This run uses the ASAP7 PDK with modified .lib files. The gates' delay, capacitance and power values were changed, so the results differ from those of the original ASAP7. The other PDK files (.lef, .gds, wire RC) are unchanged.

### config.mk
export PLATFORM = asap7
export DESIGN_NAME = data_mem_initiator_flat
export DESIGN_NICKNAME = d
export VERILOG_FILES = /design/src/rtl/data_mem_initiator_if.sv /design/src/rtl/data_mem_initiator.sv /design/src/flat_wrapper.sv
export SDC_FILE = /design/constraint.sdc
export NUM_CORES = 1
export LEC_CHECK = 0
export BUFFER_PORTS_ARGS = -buffer_cell BUFx2_ASAP7_75t_R
export CAP_MARGIN = 20
export CORE_MARGIN = 3
export CORE_UTILIZATION = 36
export CORNER = TC
export DETAILED_ROUTE_END_ITERATION = 12
export HOLD_SLACK_MARGIN = 10.0
export PLACE_DENSITY = 0.66
export RECOVER_POWER = 100
export REMOVE_ABC_BUFFERS = 1
export SYNTH_ARGS = -nofsm -noshare
export SYNTH_HDL_FRONTEND = slang
export SYNTH_SLANG_ARGS = --single-unit
export TC_NLDM_LIB_FILES = /design/modified/asap7sc7p5t_AO_RVT_TT_nldm_211120.lib /design/modified/asap7sc7p5t_INVBUF_RVT_TT_nldm_220122.lib /design/modified/asap7sc7p5t_OA_RVT_TT_nldm_211120.lib /design/modified/asap7sc7p5t_SIMPLE_RVT_TT_nldm_211120.lib /design/modified/asap7sc7p5t_SEQ_RVT_TT_nldm_220123.lib
### constraint.sdc
# times in ps, capacitances in fF
create_clock -name clk -period 890 [get_ports clk]
set_clock_uncertainty 15 [all_clocks]
set_input_delay 0 -clock clk [delete_from_list [all_inputs] [get_ports clk]]
set_output_delay 0 -clock clk [all_outputs]
set_load 1 [all_outputs]
### src/rtl/data_mem_initiator_if.sv
// Pipeline request/response channel, stack pointer view and data-memory requester port.
// The master modport is the initiator's view; the slave modport is the pipeline-plus-memory side.
interface data_mem_initiator_if;
    logic        req_valid;
    logic        req_ready;
    logic [2:0]  req_op;
    logic [15:0] req_addr;
    logic [31:0] req_wdata;
    logic        resp_valid;
    logic        resp_err;
    logic [31:0] resp_rdata;
    logic [15:0] sp_out;
    logic        mem_read_enable;
    logic [15:0] mem_read_addr;
    logic [15:0] mem_read_data;
    logic        mem_write_enable;
    logic [15:0] mem_write_addr;
    logic [15:0] mem_write_data;

    modport master (
        input  req_valid, req_op, req_addr, req_wdata, mem_read_data,
        output req_ready, resp_valid, resp_err, resp_rdata, sp_out,
               mem_read_enable, mem_read_addr, mem_write_enable, mem_write_addr, mem_write_data
    );

    modport slave (
        output req_valid, req_op, req_addr, req_wdata, mem_read_data,
        input  req_ready, resp_valid, resp_err, resp_rdata, sp_out,
               mem_read_enable, mem_read_addr, mem_write_enable, mem_write_addr, mem_write_data
    );
endinterface

### src/rtl/data_mem_initiator.sv
// Load/store/stack controller: one request at a time, one or two 16-bit memory accesses, owns SP.
// Latency: error 1 cycle, single-word 2 cycles, double-word 3 cycles; req_ready only in IDLE.
module data_mem_initiator #(
    parameter int unsigned MEM_DEPTH = 2045,
    parameter logic [15:0] SP_INIT   = 16'h07FC
) (
    input logic                  clk,
    input logic                  rst,
    data_mem_initiator_if.master bus
);
    typedef enum logic [1:0] {IDLE, ACC0, ACC1, DONE} state_t;

    localparam logic [2:0] OP_LOAD  = 3'd0;
    localparam logic [2:0] OP_STORE = 3'd1;
    localparam logic [2:0] OP_PUSH  = 3'd2;
    localparam logic [2:0] OP_POP   = 3'd3;
    localparam logic [2:0] OP_PUSH2 = 3'd4;
    localparam logic [2:0] OP_POP2  = 3'd5;

    state_t      state_q, state_d;
    logic [2:0]  op_q, op_d;
    logic [15:0] a0_q, a0_d, a1_q, a1_d;
    logic [31:0] wdata_q, wdata_d;
    logic [15:0] sp_q, sp_d;
    logic [15:0] lo_q, lo_d;
    logic [31:0] rdata_q, rdata_d;
    logic        err_q, err_d;

    logic        req_ready;
    logic        re, we;
    logic [15:0] raddr, waddr, wdat;
    logic [15:0] na0, na1;
    logic        two, illegal, is_write;

    function automatic logic in_range(input logic [15:0] a);
        return 32'(a) < MEM_DEPTH;
    endfunction

    function automatic logic [15:0] sp_next(input logic [2:0] op, input logic [15:0] sp);
        case (op)
            OP_PUSH:  return sp - 16'd1;
            OP_POP:   return sp + 16'd1;
            OP_PUSH2: return sp - 16'd2;
            OP_POP2:  return sp + 16'd2;
            default:  return sp;
        endcase
    endfunction

    assign is_write = (op_q == OP_STORE) || (op_q == OP_PUSH) || (op_q == OP_PUSH2);

    // Access addresses for the request currently on the bus, computed from the live SP.
    always_comb begin
        na0     = 16'h0;
        na1     = 16'h0;
        two     = 1'b0;
        illegal = 1'b0;
        case (bus.req_op)
            OP_LOAD, OP_STORE: na0 = bus.req_addr;
            OP_PUSH:           na0 = sp_q;
            OP_POP:            na0 = sp_q + 16'd1;
            OP_PUSH2: begin
                na0 = sp_q;
                na1 = sp_q - 16'd1;
                two = 1'b1;
            end
            OP_POP2: begin
                na0 = sp_q + 16'd1;
                na1 = sp_q + 16'd2;
                two = 1'b1;
            end
            default:           illegal = 1'b1;
        endcase
    end

    always_comb begin
        state_d   = state_q;
        op_d      = op_q;
        a0_d      = a0_q;
        a1_d      = a1_q;
        wdata_d   = wdata_q;
        sp_d      = sp_q;
        lo_d      = lo_q;
        rdata_d   = rdata_q;
        err_d     = err_q;
        req_ready = 1'b0;
        re        = 1'b0;
        we        = 1'b0;
        raddr     = 16'h0;
        waddr     = 16'h0;
        wdat      = 16'h0;
        case (state_q)
            IDLE: begin
                req_ready = 1'b1;
                if (bus.req_valid) begin
                    op_d    = bus.req_op;
                    a0_d    = na0;
                    a1_d    = na1;
                    wdata_d = bus.req_wdata;
                    lo_d    = 16'h0;
                    err_d   = illegal || !in_range(na0) || (two && !in_range(na1));
                    if (err_d) begin
                        rdata_d = 32'h0;
                        state_d = DONE;
                    end else begin
                        state_d = ACC0;
                    end
                end
            end
            ACC0: begin
                if (is_write) begin
                    we    = 1'b1;
                    waddr = a0_q;
                    wdat  = (op_q == OP_PUSH2) ? wdata_q[31:16] : wdata_q[15:0];
                end else begin
                    re    = 1'b1;
                    raddr = a0_q;
                end
                if (op_q == OP_PUSH2 || op_q == OP_POP2) begin
                    lo_d    = bus.mem_read_data;
                    state_d = ACC1;
                end else begin
                    rdata_d = is_write ? 32'h0 : {16'h0, bus.mem_read_data};
                    sp_d    = sp_next(op_q, sp_q);
                    state_d = DONE;
                end
            end
            ACC1: begin
                if (op_q == OP_PUSH2) begin
                    we      = 1'b1;
                    waddr   = a1_q;
                    wdat    = wdata_q[15:0];
                    rdata_d = 32'h0;
                end else begin
                    re      = 1'b1;
                    raddr   = a1_q;
                    rdata_d = {bus.mem_read_data, lo_q};
                end
                sp_d    = sp_next(op_q, sp_q);
                state_d = DONE;
            end
            default: state_d = IDLE;
        endcase
    end

    always_ff @(posedge clk or posedge rst) begin
        if (rst) begin
            state_q <= IDLE;
            op_q    <= 3'd0;
            a0_q    <= 16'h0;
            a1_q    <= 16'h0;
            wdata_q <= 32'h0;
            sp_q    <= SP_INIT;
            lo_q    <= 16'h0;
            rdata_q <= 32'h0;
            err_q   <= 1'b0;
        end else begin
            state_q <= state_d;
            op_q    <= op_d;
            a0_q    <= a0_d;
            a1_q    <= a1_d;
            wdata_q <= wdata_d;
            sp_q    <= sp_d;
            lo_q    <= lo_d;
            rdata_q <= rdata_d;
            err_q   <= err_d;
        end
    end

    assign bus.req_ready        = req_ready;
    assign bus.resp_valid       = (state_q == DONE);
    assign bus.resp_err         = err_q;
    assign bus.resp_rdata       = rdata_q;
    assign bus.sp_out           = sp_q;
    assign bus.mem_read_enable  = re;
    assign bus.mem_read_addr    = raddr;
    assign bus.mem_write_enable = we;
    assign bus.mem_write_addr   = waddr;
    assign bus.mem_write_data   = wdat;
endmodule

### src/flat_wrapper.sv
// flat-port wrapper written by rule: the top's interface ports become plain ports
module data_mem_initiator_flat 
#(
    parameter int unsigned MEM_DEPTH = 2045,
    parameter logic [15:0] SP_INIT   = 16'h07FC
)
  (clk, rst, bus_req_valid, bus_req_op, bus_req_addr, bus_req_wdata, bus_mem_read_data, bus_req_ready, bus_resp_valid, bus_resp_err, bus_resp_rdata, bus_sp_out, bus_mem_read_enable, bus_mem_read_addr, bus_mem_write_enable, bus_mem_write_addr, bus_mem_write_data);
  data_mem_initiator_if bus_i ();
  input logic clk;
  input logic rst;
  input wire logic [$bits(bus_i.req_valid)-1:0] bus_req_valid;
  input wire logic [$bits(bus_i.req_op)-1:0] bus_req_op;
  input wire logic [$bits(bus_i.req_addr)-1:0] bus_req_addr;
  input wire logic [$bits(bus_i.req_wdata)-1:0] bus_req_wdata;
  input wire logic [$bits(bus_i.mem_read_data)-1:0] bus_mem_read_data;
  output wire logic [$bits(bus_i.req_ready)-1:0] bus_req_ready;
  output wire logic [$bits(bus_i.resp_valid)-1:0] bus_resp_valid;
  output wire logic [$bits(bus_i.resp_err)-1:0] bus_resp_err;
  output wire logic [$bits(bus_i.resp_rdata)-1:0] bus_resp_rdata;
  output wire logic [$bits(bus_i.sp_out)-1:0] bus_sp_out;
  output wire logic [$bits(bus_i.mem_read_enable)-1:0] bus_mem_read_enable;
  output wire logic [$bits(bus_i.mem_read_addr)-1:0] bus_mem_read_addr;
  output wire logic [$bits(bus_i.mem_write_enable)-1:0] bus_mem_write_enable;
  output wire logic [$bits(bus_i.mem_write_addr)-1:0] bus_mem_write_addr;
  output wire logic [$bits(bus_i.mem_write_data)-1:0] bus_mem_write_data;
  assign bus_i.req_valid = bus_req_valid;
  assign bus_i.req_op = bus_req_op;
  assign bus_i.req_addr = bus_req_addr;
  assign bus_i.req_wdata = bus_req_wdata;
  assign bus_i.mem_read_data = bus_mem_read_data;
  assign bus_req_ready = bus_i.req_ready;
  assign bus_resp_valid = bus_i.resp_valid;
  assign bus_resp_err = bus_i.resp_err;
  assign bus_resp_rdata = bus_i.resp_rdata;
  assign bus_sp_out = bus_i.sp_out;
  assign bus_mem_read_enable = bus_i.mem_read_enable;
  assign bus_mem_read_addr = bus_i.mem_read_addr;
  assign bus_mem_write_enable = bus_i.mem_write_enable;
  assign bus_mem_write_addr = bus_i.mem_write_addr;
  assign bus_mem_write_data = bus_i.mem_write_data;
  data_mem_initiator #(.MEM_DEPTH(MEM_DEPTH), .SP_INIT(SP_INIT)) u_core (.clk(clk), .rst(rst), .bus(bus_i));
endmodule
### asap7_excerpts/config.mk
# From asap7/config.mk (excerpt)
# A value set with ?= is a default, which the design's own settings replace.
export DONT_USE_CELLS          = *x1p*_ASAP7* *xp*_ASAP7*
export DONT_USE_CELLS          += SDF* ICG*
export MIN_ROUTING_LAYER       ?= M2
export MIN_CLK_ROUTING_LAYER   ?= M4
export MAX_ROUTING_LAYER       ?= M7
### asap7_excerpts/tech.lef
# From asap7/lef/asap7_tech_1x_201209.lef (excerpt)
LAYER M2
  TYPE ROUTING ;
  DIRECTION HORIZONTAL ;
  WIDTH 0.018 ;
  PITCH 0.045 0.036 ;
END M2
LAYER M3
  TYPE ROUTING ;
  DIRECTION VERTICAL ;
  PITCH 0.036 ;
  WIDTH 0.018 ;
END M3
LAYER M4
  TYPE ROUTING ;
  DIRECTION HORIZONTAL ;
  PITCH 0.048 ;
  WIDTH 0.024 ;
END M4
LAYER M5
  TYPE ROUTING ;
  DIRECTION VERTICAL ;
  PITCH 0.048 ;
  WIDTH 0.024 ;
END M5
LAYER M6
  TYPE ROUTING ;
  DIRECTION HORIZONTAL ;
  PITCH 0.064 ;
  WIDTH 0.032 ;
END M6
LAYER M7
  TYPE ROUTING ;
  DIRECTION VERTICAL ;
  PITCH 0.064 ;
  WIDTH 0.032 ;
  TYPE ROUTING ;
  DIRECTION VERTICAL ;
END M7
# From asap7/lef/asap7sc7p5t_28_R_1x_220121a.lef (excerpt)
SITE asap7sc7p5t
  CLASS CORE ;
  SIZE 0.054 BY 0.270 ;
END asap7sc7p5t
### asap7_excerpts/setRC.tcl
# From asap7/setRC.tcl (excerpt)
# kohm/um and fF/um, for estimates until the routed wires are extracted.
set_layer_rc -layer M2 -resistance 4.62311E-02 -capacitance 1.84542E-01
set_layer_rc -layer M3 -resistance 3.63251E-02 -capacitance 1.53955E-01
set_layer_rc -layer M4 -resistance 2.03083E-02 -capacitance 1.89434E-01
set_layer_rc -layer M5 -resistance 1.93005E-02 -capacitance 1.71593E-01
set_layer_rc -layer M6 -resistance 1.18619E-02 -capacitance 1.76146E-01
set_layer_rc -layer M7 -resistance 1.25311E-02 -capacitance 1.47030E-01
set_wire_rc -signal -resistance 3.23151E-02 -capacitance 1.73323E-01
set_wire_rc -clock -resistance 5.13971E-02 -capacitance 1.44549E-01
### asap7_excerpts/modified/cells.lib
/* modified .lib (not the original values) */
/* Excerpt of the modified library that the flow read. Cells: for some kinds of gate, the type with
   the most instances after synthesis of run 1. Some cells of the worst setup path after synthesis
   of run 1 are included. Delay tables are given for some arcs of that path, cut to the rows and
   columns near its slews and loads. Where several tables fit an arc's edges, the slowest sets its
   delay; tables that set no delay on this path are left out. Further tables are examples, with
   their first few index points only. All files have the units and conditions of the first.
   Everything else is left out. */
/* /design/modified/asap7sc7p5t_AO_RVT_TT_nldm_211120.lib (modified) */
library (asap7sc7p5t_AO_RVT_TT_nldm_211120) {
  delay_model : table_lookup;
  capacitive_load_unit (1,ff);
  leakage_power_unit : "1pW";
  time_unit : "1ps";
  voltage_unit : "1V";
  nom_voltage : 0.7;
  lu_table_template (delay_template_7x7_x1) {
    variable_1 : input_net_transition;
    variable_2 : total_output_net_capacitance;
  }
  cell (AO21x1_ASAP7_75t_R) {
    area : 0.08748;
    leakage_power () {
      value : 53.3865;
    }
    pin (Y) {
      direction : output;
      function : "(A1 * A2) + (B)";
      max_capacitance : 46.08;
    }
    pin (A1) {
      direction : input;
      capacitance : 0.550465;
    }
    pin (A2) {
      direction : input;
      capacitance : 0.56432;
    }
    pin (B) {
      direction : input;
      capacitance : 0.56503;
    }
  }
  cell (AO32x2_ASAP7_75t_R) {
    area : 0.13122;
    pin (Y) {
      direction : output;
      function : "(A1 * A2 * A3) + (B1 * B2)";
      max_capacitance : 92.16;
      timing () {
        related_pin : "B1";
        timing_sense : positive_unate;
        timing_type : combinational;
        when : "(A1 * A2 * !A3 * B2)";
        cell_rise (delay_template_7x7_x1) {
          index_1 ("10, 20");
          index_2 ("1.44, 2.88");
          values ( \
            "29.2213, 33.4665", \
            "32.2481, 36.5946" \
          );
        }
      }
    }
    pin (A1) {
      direction : input;
      capacitance : 0.503315;
    }
    pin (A2) {
      direction : input;
      capacitance : 0.412489;
    }
    pin (A3) {
      direction : input;
      capacitance : 0.459355;
    }
    pin (B1) {
      direction : input;
      capacitance : 0.440019;
    }
    pin (B2) {
      direction : input;
      capacitance : 0.397331;
    }
  }
}
/* /design/modified/asap7sc7p5t_INVBUF_RVT_TT_nldm_220122.lib (modified) */
library (asap7sc7p5t_INVBUF_RVT_TT_nldm_211120) {
  lu_table_template (delay_template_7x7_x1) {
    variable_1 : input_net_transition;
    variable_2 : total_output_net_capacitance;
  }
  cell (BUFx2_ASAP7_75t_R) {
    area : 0.0729;
    leakage_power () {
      value : 53.2061;
    }
    pin (Y) {
      direction : output;
      function : "A";
      max_capacitance : 92.16;
    }
    pin (A) {
      direction : input;
      capacitance : 0.630449;
    }
  }
  cell (BUFx3_ASAP7_75t_R) {
    area : 0.08748;
    pin (Y) {
      direction : output;
      function : "A";
      max_capacitance : 92.16;
      timing () {
        related_pin : "A";
        timing_sense : positive_unate;
        timing_type : combinational;
        cell_rise (delay_template_7x7_x1) {
          index_1 ("10, 20");
          index_2 ("2.88, 5.76");
          values ( \
            "11.5068, 13.9959", \
            "13.4347, 15.907" \
          );
        }
      }
    }
    pin (A) {
      direction : input;
      capacitance : 0.742916;
    }
  }
  cell (INVx1_ASAP7_75t_R) {
    area : 0.04374;
    leakage_power () {
      value : 19.4403;
    }
    pin (Y) {
      direction : output;
      function : "!A";
      max_capacitance : 46.08;
      timing () {
        related_pin : "A";
        timing_sense : negative_unate;
        timing_type : combinational;
        cell_rise (delay_template_7x7_x1) {
          index_1 ("5, 10, 20");
          index_2 ("0.72, 1.44, 2.88");
          values ( \
            "4.69686, 6.69205, 10.5913", \
            "5.91556, 7.89881, 11.7728", \
            "7.88338, 10.3826, 14.3919" \
          );
        }
      }
    }
    pin (A) {
      direction : input;
      capacitance : 0.576533;
    }
  }
}
/* /design/modified/asap7sc7p5t_OA_RVT_TT_nldm_211120.lib (modified) */
library (asap7sc7p5t_OA_RVT_TT_nldm_211120) {
  lu_table_template (delay_template_7x7_x1) {
    variable_1 : input_net_transition;
    variable_2 : total_output_net_capacitance;
  }
  power_lut_template (power_template_7x7_x1) {
    variable_1 : input_transition_time;
    variable_2 : total_output_net_capacitance;
  }
  cell (OA21x2_ASAP7_75t_R) {
    area : 0.10206;
    leakage_power () {
      value : 96.0239;
    }
    pin (Y) {
      direction : output;
      function : "(A1 * B) + (A2 * B)";
      max_capacitance : 92.16;
      timing () {
        related_pin : "A1";
        timing_sense : positive_unate;
        timing_type : combinational;
        cell_rise (delay_template_7x7_x1) {
          index_1 ("5, 10, 20");
          index_2 ("1.44, 2.88");
          values ( \
            "23.3487, 27.4311", \
            "25.0323, 29.1119", \
            "28.6966, 32.7143" \
          );
        }
      }
      internal_power () {
        related_pin : "B";
        when : "(!A1 * A2)";
        rise_power (power_template_7x7_x1) {
          index_1 ("5, 10");
          index_2 ("1.44, 2.88");
          values ( \
            "0.243717, 0.255495", \
            "0.238522, 0.249944" \
          );
        }
      }
    }
    pin (A1) {
      direction : input;
      capacitance : 0.54359;
    }
    pin (A2) {
      direction : input;
      capacitance : 0.573193;
    }
    pin (B) {
      direction : input;
      capacitance : 0.561201;
    }
  }
}
/* /design/modified/asap7sc7p5t_SIMPLE_RVT_TT_nldm_211120.lib (modified) */
library (asap7sc7p5t_SIMPLE_RVT_TT_nldm_211120) {
  lu_table_template (delay_template_7x7_x1) {
    variable_1 : input_net_transition;
    variable_2 : total_output_net_capacitance;
  }
  power_lut_template (power_template_7x7_x1) {
    variable_1 : input_transition_time;
    variable_2 : total_output_net_capacitance;
  }
  cell (AND3x1_ASAP7_75t_R) {
    area : 0.08748;
    leakage_power () {
      value : 60.456;
    }
    pin (Y) {
      direction : output;
      function : "(A * B * C)";
      max_capacitance : 46.08;
    }
    pin (A) {
      direction : input;
      capacitance : 0.695911;
    }
    pin (B) {
      direction : input;
      capacitance : 0.652558;
    }
    pin (C) {
      direction : input;
      capacitance : 0.651702;
    }
  }
  cell (AND5x1_ASAP7_75t_R) {
    area : 0.11664;
    pin (Y) {
      direction : output;
      function : "(A * B * C * D * E)";
      max_capacitance : 368.64;
      timing () {
        related_pin : "B";
        timing_sense : positive_unate;
        timing_type : combinational;
        cell_rise (delay_template_7x7_x1) {
          index_1 ("20, 40");
          index_2 ("5.76, 11.52");
          values ( \
            "43.601, 60.5445", \
            "46.795, 63.7486" \
          );
        }
      }
    }
    pin (A) {
      direction : input;
      capacitance : 0.608236;
    }
    pin (B) {
      direction : input;
      capacitance : 0.551841;
    }
    pin (C) {
      direction : input;
      capacitance : 0.550746;
    }
    pin (D) {
      direction : input;
      capacitance : 0.552444;
    }
    pin (E) {
      direction : input;
      capacitance : 0.595928;
    }
  }
  cell (NAND2x1_ASAP7_75t_R) {
    area : 0.08748;
    leakage_power () {
      value : 64.7772;
    }
    pin (Y) {
      direction : output;
      function : "(!A) + (!B)";
      max_capacitance : 46.08;
      internal_power () {
        related_pin : "B";
        rise_power (power_template_7x7_x1) {
          index_1 ("5, 10");
          index_2 ("0.72, 1.44");
          values ( \
            "0.149299, 0.155238", \
            "0.143426, 0.148079" \
          );
        }
      }
    }
    pin (A) {
      direction : input;
      capacitance : 1.00008;
    }
    pin (B) {
      direction : input;
      capacitance : 1.00023;
    }
  }
  cell (NAND2x2_ASAP7_75t_R) {
    area : 0.1458;
    pin (Y) {
      direction : output;
      function : "(!A) + (!B)";
      max_capacitance : 92.16;
      timing () {
        related_pin : "B";
        timing_sense : negative_unate;
        timing_type : combinational;
        cell_rise (delay_template_7x7_x1) {
          index_1 ("5, 10, 20");
          index_2 ("2.88, 5.76");
          values ( \
            "7.56438, 11.4279", \
            "8.67471, 12.4946", \
            "10.9975, 14.8209" \
          );
        }
      }
    }
    pin (A) {
      direction : input;
      capacitance : 1.94127;
    }
    pin (B) {
      direction : input;
      capacitance : 2.05992;
    }
  }
  cell (NOR2x1_ASAP7_75t_R) {
    area : 0.08748;
    leakage_power () {
      value : 47.5964;
    }
    pin (Y) {
      direction : output;
      function : "(!A * !B)";
      max_capacitance : 46.08;
      timing () {
        related_pin : "A";
        timing_sense : negative_unate;
        timing_type : combinational;
        cell_rise (delay_template_7x7_x1) {
          index_1 ("5, 10");
          index_2 ("0.72, 1.44");
          values ( \
            "9.11622, 11.872", \
            "10.5931, 13.3707" \
          );
        }
      }
    }
    pin (A) {
      direction : input;
      capacitance : 0.981333;
    }
    pin (B) {
      direction : input;
      capacitance : 0.996836;
    }
  }
  cell (OR3x1_ASAP7_75t_R) {
    area : 0.08748;
    leakage_power () {
      value : 41.4903;
    }
    pin (Y) {
      direction : output;
      function : "(A) + (B) + (C)";
      max_capacitance : 46.08;
    }
    pin (A) {
      direction : input;
      capacitance : 0.751216;
    }
    pin (B) {
      direction : input;
      capacitance : 0.702389;
    }
    pin (C) {
      direction : input;
      capacitance : 0.702752;
    }
  }
  cell (OR5x1_ASAP7_75t_R) {
    area : 0.11664;
    pin (Y) {
      direction : output;
      function : "(A) + (B) + (C) + (D) + (E)";
      max_capacitance : 46.08;
      timing () {
        related_pin : "C";
        timing_sense : positive_unate;
        timing_type : combinational;
        cell_fall (delay_template_7x7_x1) {
          index_1 ("5, 10, 20");
          index_2 ("0.72, 1.44, 2.88");
          values ( \
            "34.4278, 38.0601, 43.8594", \
            "35.3054, 38.9235, 44.7397", \
            "36.9294, 40.559, 46.3814" \
          );
        }
      }
    }
    pin (A) {
      direction : input;
      capacitance : 0.656159;
    }
    pin (B) {
      direction : input;
      capacitance : 0.596477;
    }
    pin (C) {
      direction : input;
      capacitance : 0.594368;
    }
    pin (D) {
      direction : input;
      capacitance : 0.595168;
    }
    pin (E) {
      direction : input;
      capacitance : 0.642549;
    }
  }
  cell (TIEHIx1_ASAP7_75t_R) {
    area : 0.04374;
    leakage_power () {
      value : 0.438416;
    }
    pin (H) {
      direction : output;
      function : "1";
    }
  }
  cell (XNOR2x2_ASAP7_75t_R) {
    area : 0.16038;
    leakage_power () {
      value : 122.999;
    }
    pin (Y) {
      direction : output;
      function : "(A * B) + (!A * !B)";
      max_capacitance : 92.16;
      timing () {
        related_pin : "B";
        timing_sense : negative_unate;
        timing_type : combinational;
        when : "!A";
        cell_fall (delay_template_7x7_x1) {
          index_1 ("20, 40");
          index_2 ("1.44, 2.88");
          values ( \
            "32.5025, 35.6005", \
            "35.8375, 38.9315" \
          );
        }
      }
    }
    pin (A) {
      direction : input;
      capacitance : 1.14773;
    }
    pin (B) {
      direction : input;
      capacitance : 1.10961;
    }
  }
}
/* /design/modified/asap7sc7p5t_SEQ_RVT_TT_nldm_220123.lib (modified) */
library (asap7sc7p5t_SEQ_RVT_TT_nldm_220123) {
  lu_table_template (delay_template_7x7) {
    variable_1 : input_net_transition;
    variable_2 : total_output_net_capacitance;
  }
  power_lut_template (passive_power_template_7x1) {
    variable_1 : input_transition_time;
  }
  cell (DFFASRHQNx1_ASAP7_75t_R) {
    area : 0.37908;
    leakage_power () {
      value : 135.621;
    }
    pin (QN) {
      direction : output;
      function : "IQN";
      max_capacitance : 46.08;
      timing () {
        related_pin : "CLK";
        timing_sense : non_unate;
        timing_type : rising_edge;
        cell_rise (delay_template_7x7) {
          index_1 ("5, 10, 20");
          index_2 ("0.72, 1.44, 2.88");
          values ( \
            "38.4645, 42.3544, 48.7512", \
            "39.758, 43.6467, 50.0478", \
            "42.2746, 46.1762, 52.5704" \
          );
        }
      }
    }
    pin (CLK) {
      direction : input;
      capacitance : 0.527705;
      internal_power () {
        when : "(!D * !RESETN * !SETN * !QN)";
        rise_power (passive_power_template_7x1) {
          index_1 ("5, 10");
          values ( \
            "0.293715, 0.290519" \
          );
        }
      }
    }
    pin (D) {
      direction : input;
      capacitance : 0.640314;
    }
    pin (RESETN) {
      direction : input;
      capacitance : 0.843361;
    }
    pin (SETN) {
      direction : input;
      capacitance : 1.23057;
    }
    ff (IQN,IQNN) {
      clear : "!SETN";
      clocked_on : "CLK";
      next_state : "!D";
      preset : "!RESETN";
    }
  }
}
# results with the modified .lib
Word level (Yosys, flattened, before mapping)
Cells that the tools add are included.
{ "totals": {"reg_bits": 134} }
{ "op_classes": {"n_addsub": 4, "reduce_logical": 22, "muxes": 37, "eq_ne": 17, "order_cmp": 2} }
{ "ops": {"columns": ["op", "count"], "rows": [
  ["one-hot mux 16 bit (2 select lines)", 6],
  ["2-to-1 mux 16 bit", 11],
  ["2-to-1 mux 32 bit", 4],
  ["one-hot mux 32 bit (3 select lines)", 1],
  ["one-hot mux 16 bit (4 select lines)", 1],
  ["one-hot mux 16 bit (3 select lines)", 1],
  ["less-than comparator 16 x 11 -> 1 bit (second input constant)", 2],
  ["adder 16 x 1 -> 16 bit (second input constant)", 1],
  ["adder 16 x 2 -> 16 bit (second input constant)", 1],
  ["subtractor 16 x 1 -> 16 bit (second input constant)", 1],
  ["subtractor 16 x 2 -> 16 bit (second input constant)", 1],
  ["equality test 3 x 2 -> 1 bit (second input constant)", 4],
  ["equality test 3 bit (second input constant)", 4],
  ["2-to-1 mux 1 bit", 8],
  ["OR reduction 2 bit", 4],
  ["equality test 3 x 1 -> 1 bit (second input constant)", 2],
  ["one-hot mux 2 bit (3 select lines)", 1],
  ["OR reduction 6 bit", 1],
  ["logical OR 1 bit", 5],
  ["equality test 2 bit (second input constant)", 2],
  ["2-to-1 mux 2 bit", 2],
  ["inequality test 2 x 1 -> 1 bit (second input constant)", 2],
  ["inequality test 2 bit (second input constant)", 2],
  ["one-hot mux 1 bit (2 select lines)", 2],
  ["other kinds (10)", 13]
]} }

Depth between registers and ports, before layout
Gate-level depths: netlist of run 1.
{ "logic_depth": {"ltp_word": 10, "ltp_mapped": 14, "mapped_depth_nobuf": 9} }

Worst setup path after synthesis of run 1
Ideal clock, no wire load.
{ "synth_timing": {"path_kind": "register to register", "startpoint": "register u_core.sp_q[1] (netlist: u_core.bus.sp_out[1])", "endpoint": "register u_core.rdata_q[22] (netlist: u_core.bus.resp_rdata[22])", "t_arrival_ps": 362.9, "slack_ps": 496.4, "path_stages_with_launch": 13, "t_required_ps": 859.3, "path_buffers": 3, "path_cell_list": "DFFASRHQNx1 > BUFx2 > AND5x1 > AND4x1 > XNOR2x2 > AO32x1 > OR3x1 > OR4x1 > OR5x1 > BUFx3 > NAND2x2 > BUFx3 > AO32x2"} }
{ "synth_via": {"elab_chain_cells": 8, "elab_cells_between_ends": 14} }
{ "synth_lines": {"columns": ["item", "line_no", "rtl"], "rows": [
  ["from (decl)", "data_mem_initiator.sv:24", "logic [15:0] sp_q, sp_d;"],
  ["from (signal assigned)", "data_mem_initiator.sv:162", "sp_q <= sp_d;"],
  ["adder 16 x 1 -> 16 bit, or another cell as far along", "data_mem_initiator.sv:60, data_mem_initiator.sv:67", null],
  ["one-hot mux 16 bit (3 select lines) / one-hot mux 16 bit (2 select lines) (equally long branches)", "data_mem_initiator.sv:57", "case (bus.req_op)"],
  ["less-than comparator 16 x 11 -> 1 bit", "data_mem_initiator.sv:36", "return 32'(a) < MEM_DEPTH;"],
  ["zero test 1 bit", "data_mem_initiator.sv:100", "err_d = illegal || !in_range(na0) || (two && !in_range(na1));"],
  ["logical OR 1 bit / logical AND 1 bit (equally long branches)", "data_mem_initiator.sv:100", null],
  ["logical OR 1 bit *", "data_mem_initiator.sv:100", null],
  ["inequality test 2 x 1 -> 1 bit (no source line) *", null, null],
  ["AND reduction 4 bit (no source line) *", null, null],
  ["to (signal assigned)", "data_mem_initiator.sv:164", "rdata_q <= rdata_d;"],
  ["to (decl)", "data_mem_initiator.sv:26", "logic [31:0] rdata_q, rdata_d;"]
]} }
Mark *: on every way between the ends. The rest lies on a longest branch, timed or not.
A chain may end at the register's enable or synchronous reset.

Worst setup path after layout of run 1
{ "layout_timing": {"startpoint": "register u_core.sp_q[0] (netlist: u_core.bus.sp_out[0])", "endpoint": "register u_core.rdata_q[29] (netlist: u_core.bus.resp_rdata[29])"} }
Same word-level chain as after synthesis.

Cells and area after synthesis of run 1, for the excerpt's cell types
{ "synth_cell_usage": {"columns": ["lib_cell", "count", "total_area_um2"], "rows": [
  ["DFFASRHQNx1", 134, 50.797],
  ["INVx1", 87, 3.805],
  ["NAND2x1", 85, 7.436],
  ["OA21x2", 80, 8.165],
  ["BUFx2", 75, 5.468],
  ["AO21x1", 74, 6.474],
  ["AND3x1", 68, 5.949],
  ["XNOR2x2", 27, 4.330],
  ["OR3x1", 27, 2.362],
  ["AO32x2", 13, 1.706],
  ["NOR2x1", 13, 1.137],
  ["AND5x1", 8, 0.933],
  ["BUFx3", 4, 0.350],
  ["OR5x1", 3, 0.350],
  ["NAND2x2", 1, 0.146],
  ["TIEHIx1", 1, 0.044],
  ["other types (20)", 249, 30.997],
  ["all cells", 949, 130.447]
]} }

Slew, load and delay along the worst setup path after synthesis of run 1
Ideal clock, no wire load.
{ "synth_path_start": {"path_kind": "register to register", "launch_clk_at_ps": 0.0} }
{ "synth_arcs": {"columns": ["lib_cell", "pins", "edges", "input_slew_ps", "fanout", "load_fF", "arc_delay_ps"], "rows": [
  ["DFFASRHQNx1", "CLK to QN", "rise to rise", 0.0, 4, 2.66, 46.5],
  ["BUFx2", "A to Y", "rise to rise", 28.0, 10, 7.15, 21.6],
  ["AND5x1", "B to Y", "rise to rise", 20.7, 9, 5.89, 44.1],
  ["AND4x1", "D to Y", "rise to rise", 43.4, 3, 2.45, 31.8],
  ["XNOR2x2", "B to Y", "rise to fall", 21.4, 1, 0.44, 30.6],
  ["AO32x1", "B1 to Y", "fall to fall", 7.3, 2, 1.29, 30.9],
  ["OR3x1", "A to Y", "fall to fall", 15.4, 1, 0.72, 22.7],
  ["OR4x1", "D to Y", "fall to fall", 9.6, 2, 1.30, 32.7],
  ["OR5x1", "C to Y", "fall to fall", 14.5, 1, 0.74, 36.2],
  ["BUFx3", "A to Y", "fall to fall", 13.1, 8, 6.52, 15.5],
  ["NAND2x2", "B to Y", "fall to rise", 11.3, 5, 3.48, 9.8],
  ["BUFx3", "A to Y", "rise to rise", 15.1, 10, 4.40, 13.8],
  ["AO32x2", "B1 to Y", "rise to rise", 10.2, 1, 0.64, 26.9]
]} }
{ "synth_capture": {"t_arrival_ps": 362.9, "t_required_ps": 859.3, "slack_ps": 496.4} }

# results with the modified .lib
==> flow_summary.json, run 1 <==
{
  "drc": 0,
  "setup_tns_ps": 0,
  "peakVddDrop_mv": 2.55,
  "first_iter_violations": 368,
  "yosysSeqAreaShare_pct": 38.9,
  "multi_input_area_um2": 69.5,
  "p_sw_share_pct": 40.7,
  "synthTopCellsByArea": "DFFASRHQNx1 (39%), OA21x2 (6.3%), NAND2x1 (5.7%)",
  "synth-seq-cells": 134,
  "tightest_slew_ps": 453,
  "rrSetupSlack_ps": 252,
  "slew_violations": 118,
  "core_um2": 354,
  "cts_resized": 0,
  "dpl-instance-area_um2": 147,
  "hold_buffers": 269,
  "syn_inst": 949,
  "status": "finished, violations left",
  "diodes": 0,
  "syn_area_um2": 130,
  "min_path_type": "in -> reg",
  "worst_setup_path_end_kind": "flop",
  "holdPathStages": 6,
  "finalHoldViolations": 0,
  "globalplace.congestion": 0.592,
  "r2r_cells": 10,
  "avgSynthCellArea_um2": 0.137,
  "synth_top_area_cell": "DFFASRHQNx1",
  "start_util_pct": 36.8,
  "violations": "max-capacitance violations, max-slew violations",
  "final_common_cell": "BUFx2",
  "setup_viol": 0,
  "nNetsFinal": 1624,
  "drive_gt1_share_pct": 47.1,
  "gr-usage-all-layers_pct": 7.89,
  "cp-start-kind": "flop",
  "fin_crit_sh_pct": 71.6,
  "r2r_start": "u_core.bus.sp_out[0]",
  "rows": 69,
  "fill_cells": 1661,
  "power.density_mw_per_mm2": 7920,
  "power_frac_comb_pct": 54.8,
  "r2r_end": "u_core.bus.resp_rdata[29]",
  "first_global_vias": 10900,
  "die_area_um2": 627,
  "netlist.area_leader.share_pct": 38.9,
  "final-seq-area_um2": 50.8,
  "cts_setup_buffers": 0,
  "drv_cap": 1,
  "hold_start": "bus_req_addr[13]",
  "p_clk_share_pct": 13.9,
  "routed-wl-m3_um": 2230,
  "setup_ws_ps": 252,
  "wirelength_um": 4540,
  "clkTransAtPathRegs_ps": 10,
  "synth_warnings": 1,
  "cp_max_fo": 32,
  "grt_pass1_wl_um": 6250,
  "min_period_ps": 638,
  "p_int_mw": 0.836,
  "htree_levels": 4,
  "clk_latency_ps": 53,
  "avgRoutedWirePerCell_um": 2.67,
  "sequentialPowerShare_pct": 31.3,
  "layout_common_cells": "BUFx2 (534), DFFASRHQNx1 (134), TIEHIx1 (134)",
  "hold_end": "u_core.a0_q[13]",
  "final_util_pct": 50.2,
  "clockBufferDepth": 2,
  "final-instance-count-excl-fill": 1704,
  "cts-root-buf": "BUFx4",
  "synth-main-ff-cell": "DFFASRHQNx1",
  "arrival_ps": 658,
  "cts_made_buffers": 17,
  "grt-ovfl-total": 0,
  "postLayoutCellArea_um2": 178,
  "placedCellCount": 1312,
  "max_freq_mhz": 1570,
  "synth_cell_types": 36,
  "num_vias": 12800,
  "first_pass_iters": 4,
  "die_x_um": 25.0,
  "rsz0062_at_grt": "false",
  "cts_num_sinks": 134,
  "area_growth_pct": 36.4,
  "final_antenna_net_count": 0,
  "p_leak_nw": 62.3,
  "grt_max_degree": 118,
  "wl_m4_um": 637,
  "timing.slew.headroom_pct": -41.4,
  "io_buffers": 170,
  "routed_via_density": 7.51,
  "synthArstFlopShare_pct": 100,
  "cp.required_ps": 911,
  "tritoncts": "done",
  "path_class": "reg -> reg",
  "preCtsSetupSlack_ps": 324,
  "power_switching_mw": 0.574,
  "die_h_um": 25.0,
  "pin_count": 171,
  "drt-m2-wl_um": 1480,
  "hpwl_um": 2940
}
-- cell usage after synthesis, types with 3 or more instances --
cell and count:
XNOR2x2 27, AOI21x1 27, XNOR2x1 4, OR2x2 7
AO21x1 74, AND2x2 29, OR5x1 3, OR4x1 12
AO22x1 4, AO222x2 3, BUFx3 4, OA21x2 80
AO221x1 21, NAND2x1 85, OA211x2 9, AND3x1 68
AO32x2 13, OAI22x1 48, BUFx2 75, DFFASRHQNx1 134
OAI21x1 13, NOR2x1 13, OR3x1 27, AND5x1 8
INVx1 87, AND4x1 10, AO32x1 33, AOI22x1 20
-- layout make-up --
type / instances / area share (%)
clock buffers: 21 / 2.29
clock inverters: 10 / 0.443
inverters: 87 / 2.16
multi-input cells: 645 / 39.1
flip-flops and latches: 134 / 28.6
well taps: 138 / 2.26
tie cells: 134 / 3.30
repair buffers: 535 / 21.9
-- stage by stage --
step	hold WS, ps	power (mW)
2_1_floorplan	-2.65	0.943
3_3_place_gp	10.4	1.12
3_5_place_dp	-3.15	1.12
4_1_cts	-15.4	1.39
5_1_grt	12.5	1.45
6_report	11.0	1.41
-- sequential cells by signal (all words and copies together), names as in the netlist --
register,cells
u_core.bus.resp_err,1
u_core.a1_q,16
u_core.bus.resp_rdata,32
u_core.state_q,2
u_core.lo_q,16
u_core.op_q,3
u_core.wdata_q,32
u_core.a0_q,16
u_core.bus.sp_out,16
-- power by group through the flow --
stage	Clock, mW	Combinational [mW]	Sequential, mW
after detailed placement	0	0.685	0.440
after floorplan	0	0.519	0.425
after global placement	0	0.683	0.439
after CTS	0.198	0.756	0.438
final	0.196	0.772	0.441
after global routing	0.203	0.804	0.447
-- per-layer routing --
layer / part of all wire, % / vias up / GRT usage, %
M6: 0 / 2 / 0
M7: 0.022 / - / 0
M1: - / 4506 / -
M2: 33 / 6918 / 17.1
M3: 49 / 1178 / 16.1
M4: 14 / 179 / 2.82
M5: 4.3 / 10 / 2.30
-- worst max-delay path by stage --
stage / start / end / slack [ps] / cells after the start
5_1_grt: u_core.bus.sp_out[0] / u_core.bus.resp_rdata[29] / 246 / 10
2_1_floorplan: u_core.bus.sp_out[1] / u_core.bus.resp_rdata[19] / 385 / 9
3_5_place_dp: u_core.bus.sp_out[0] / u_core.bus.resp_rdata[31] / 324 / 9
3_3_place_gp: u_core.bus.sp_out[0] / u_core.bus.resp_rdata[26] / 329 / 9
6_report: u_core.bus.sp_out[0] / u_core.bus.resp_rdata[29] / 252 / 10
4_1_cts: u_core.bus.sp_out[0] / u_core.bus.resp_rdata[31] / 316 / 10
-- logic make-up after synthesis --
logic type	share of synthesized area, %
compound gates	30.9
simple gates	18.3
buf+inv	7.69
flops	38.9
xor+xnor	4.10
other cells	0.0335
-- critical path: stages (launching register included) --
cell,delay (ps)
DFFASRHQNx1,112
AND5x1,67
AND4x1,35
XNOR2x2,31
AO32x1,32
OR3x1,24
OR4x1,34
OR5x1,77
NAND2x1,94
AO32x2,63
BUFx2,13
No activity file was read; power rests on OpenSTA's default activity.
==> run 2: changes to the inputs <==
ABC_AREA = 1   (was unset)
PLACE_DENSITY = 0.67   (was 0.66)
clock period = 540 ps   (was 890 ps; I/O delays follow)
# results with the modified .lib
==> flow_summary.json, run 2 <==
{
  "status": "finished, final reports clean",
  "start_util_pct": 36.7,
  "cts_resized": 0,
  "finalHoldViolations": 0,
  "hold_buffers": 324,
  "final-instance-count-excl-fill": 2009,
  "setup_ws_ps": 98.3,
  "synth-main-ff-cell": "DFFASRHQNx1",
  "first_pass_iters": 4,
  "tightest_slew_ps": 206,
  "num_vias": 13700,
  "worst_setup_path_end_kind": "flop",
  "clkTransAtPathRegs_ps": 12,
  "cpLargestDelayFamily": "simple AND/OR/NAND/NOR gates",
  "use_m3_pct": 15.6,
  "placedCellCount": 1585,
  "cp_max_fo": 32,
  "p_sw_share_pct": 45.4,
  "globalplace.congestion": 0.624,
  "drc": 0,
  "synth_cell_types": 39,
  "dpl-instance-area_um2": 169,
  "min_path_type": "in -> reg",
  "core_um2": 417,
  "hpwl_um": 3210,
  "final_common_cell": "BUFx2",
  "avgSynthCellArea_um2": 0.128,
  "clk_latency_ps": 54,
  "busiest_layer": "M2",
  "synthTopCellsByArea": "DFFASRHQNx1 (33%), NAND2x1 (11%), NAND3x1 (10%)",
  "tritoncts": "done",
  "drv_cap": 0,
  "slew_violations": 0,
  "die_h_um": 26.6,
  "final_util_pct": 48.6,
  "grt_use_m2_pct": 16.5,
  "cts-root-buf": "BUFx4",
  "sequentialPowerShare_pct": 26.7,
  "cts_setup_buffers": 0,
  "layout_common_cells": "BUFx2 (568), NAND2x1 (214), INVx1 (213)",
  "synth-seq-cells": 134,
  "io_buffers": 170,
  "cts_made_buffers": 17,
  "slowest_delay_ps": 88,
  "avgRoutedWirePerCell_um": 2.38,
  "grt_pass1_wl_um": 6780,
  "grt_max_degree": 73,
  "nNetsFinal": 1916,
  "grt-ovfl-total": 0,
  "p_int_mw": 1.24,
  "synth_warnings": 1,
  "cts_num_sinks": 134,
  "yosysSeqAreaShare_pct": 33.2,
  "power_switching_mw": 1.03,
  "pin_count": 171,
  "routed_via_density": 6.83,
  "synth_most_common_cell": "INVx1",
  "rsz0062_at_grt": "false",
  "synth_top_area_cell": "DFFASRHQNx1",
  "wirelength_um": 4780,
  "die_x_um": 26.6,
  "area_growth_pct": 32.4,
  "arrival_ps": 465,
  "path_class": "reg -> reg",
  "htree_levels": 4,
  "power.density_mw_per_mm2": 11200,
  "peakVddDrop_mv": 3.98,
  "synth.top_cells.by_count": "INVx1 (205), NAND2x1 (185), DFFASRHQNx1 (134)",
  "synthArstFlopShare_pct": 100,
  "crit_slowest_cell": "DFFASRHQNx1",
  "syn_inst": 1197,
  "grtUsagem4_pct": 2.54,
  "power_mw": 2.27,
  "final_antenna_net_count": 0,
  "first_iter_violations": 277,
  "drive_gt1_share_pct": 41.2,
  "rows": 75,
  "cp_cell_sequence": "NOR2x1 > NAND3x2 > INVx1 > NAND2x2 > XOR2x1 > OR2x2 > NAND2x2 > NAND2x1 > INVx2 > NAND2x1 > NAND2x1 > INVx1 > NAND3x2 > NAND2x2 > BUFx3 > NAND2x1 > NAND2x2 > BUFx2",
  "die_area_um2": 708,
  "gr-usage-all-layers_pct": 7.60,
  "min_period_ps": 442,
  "max_freq_mhz": 2260,
  "p_clk_share_pct": 15.1,
  "syn_area_um2": 153,
  "cp-start-kind": "flop",
  "p_leak_nw": 74.6,
  "clockBufferDepth": 2,
  "power_frac_comb_pct": 58.2,
  "fin_crit_sh_pct": 81.8,
  "netlist.area_leader.share_pct": 33.2,
  "postLayoutCellArea_um2": 202,
  "timing.slew.headroom_pct": 35.7,
  "first_global_vias": 11900,
  "setup_viol": 0,
  "critPathBufInv": 5,
  "cp.required_ps": 563,
  "diodes": 0,
  "preCtsSetupSlack_ps": 116
}
-- run 2: cell types whose count changed in the layout (fill, tap and decap cells not counted), sizes merged, moves of 19 or more --
cell   before  now
AO32       46   72
AO221      21    2
BUF       556  588
XNOR2      31    0
NOR2       13   35
AO21       74  113
NAND2      86  268
NAND3       0  101
AOI21      27    2
OAI22      48    7
INV        97  239
OA21       80   22
AND3       68   44
-- run 2: worst paths after layout --
check                                    startpoint  slack [ps]  cells past startpoint                   endpoint
min reg2reg                u_core.bus.resp_rdata[0]          34                      3   u_core.bus.resp_rdata[0]
min in group asynchronous                       rst          29                     10       u_core.bus.sp_out[4]
max in group asynchronous                       rst         383                     10      u_core.bus.sp_out[10]
min                           bus_mem_read_data[10]          12                     10  u_core.bus.resp_rdata[26]
max reg2reg                    u_core.bus.sp_out[4]          98                     18  u_core.bus.resp_rdata[23]
max                            u_core.bus.sp_out[4]          98                     18  u_core.bus.resp_rdata[23]
-- run 2: kinds of logic (layout without fill, tap and decap cells) --
| group | after synthesis | after routing | synth area share (%) |
|---|---|---|---|
| AOI/OAI and AO/OA | 239 | 239 | 16.2 |
| other | 1 | 134 | 0.0286 |
| and+or+nand+nor | 511 | 511 | 38.4 |
| xor gates and xnor gates | 8 | 8 | 0.849 |
| buffers and inverters | 304 | 833 | 11.3 |
| DFF | 134 | 134 | 33.2 |
-- run 2: routing by layer --
layer | vias to the layer above | wire length (µm) | part of all wire (%)
M2 | 7462 | 1610 | 34
M1 | 5030 | - | -
M4 | 153 | 557 | 12
M5 | 0 | 247 | 5.2
M6 | 0 | 0 | 0
M7 | - | 0 | 0
M3 | 1086 | 2370 | 50
-- run 2: layout make-up --
class                           count  area [µm²]
Clock buffer                       18        3.54
Clock inverter                     14        2.90
Fill cell                        1980         214
Inverter                          231        10.4
Multi-Input combinational cell    758        82.8
Sequential cell                   134        50.8
Tap cell                          150        4.37
Tie cell                          134        5.86
Timing Repair Buffer              570        41.6
-- run 2: metrics by stage --
| stage | setup TNS [ps] | hold WS (ps) |
|---|---|---|
| 2_1_floorplan | -395 | -11.6 |
| 3_3_place_gp | 0 | 0.810 |
| 3_5_place_dp | 0 | 1.55 |
| 4_1_cts | 0 | -7.03 |
| 5_1_grt | 0 | 10.7 |
| 6_report | 0 | 12.1 |
-- run 2: worst reg2reg max path, delay by kind of cell, from the launching register on --
family / cells / stage delay [ps]
flops: 1 / 88
buf+inv: 5 / 87
simple gates: 12 / 218
xor+xnor: 1 / 20
-- run 2: power by group through the flow --
stage	combinational [mW]	clock, mW	sequential (mW)
final	1.32	0.343	0.608
after global routing	1.38	0.355	0.615
after CTS	1.34	0.343	0.608
after detailed placement	1.19	0	0.612
after global placement	1.19	0	0.610
after floorplan	0.942	0	0.599
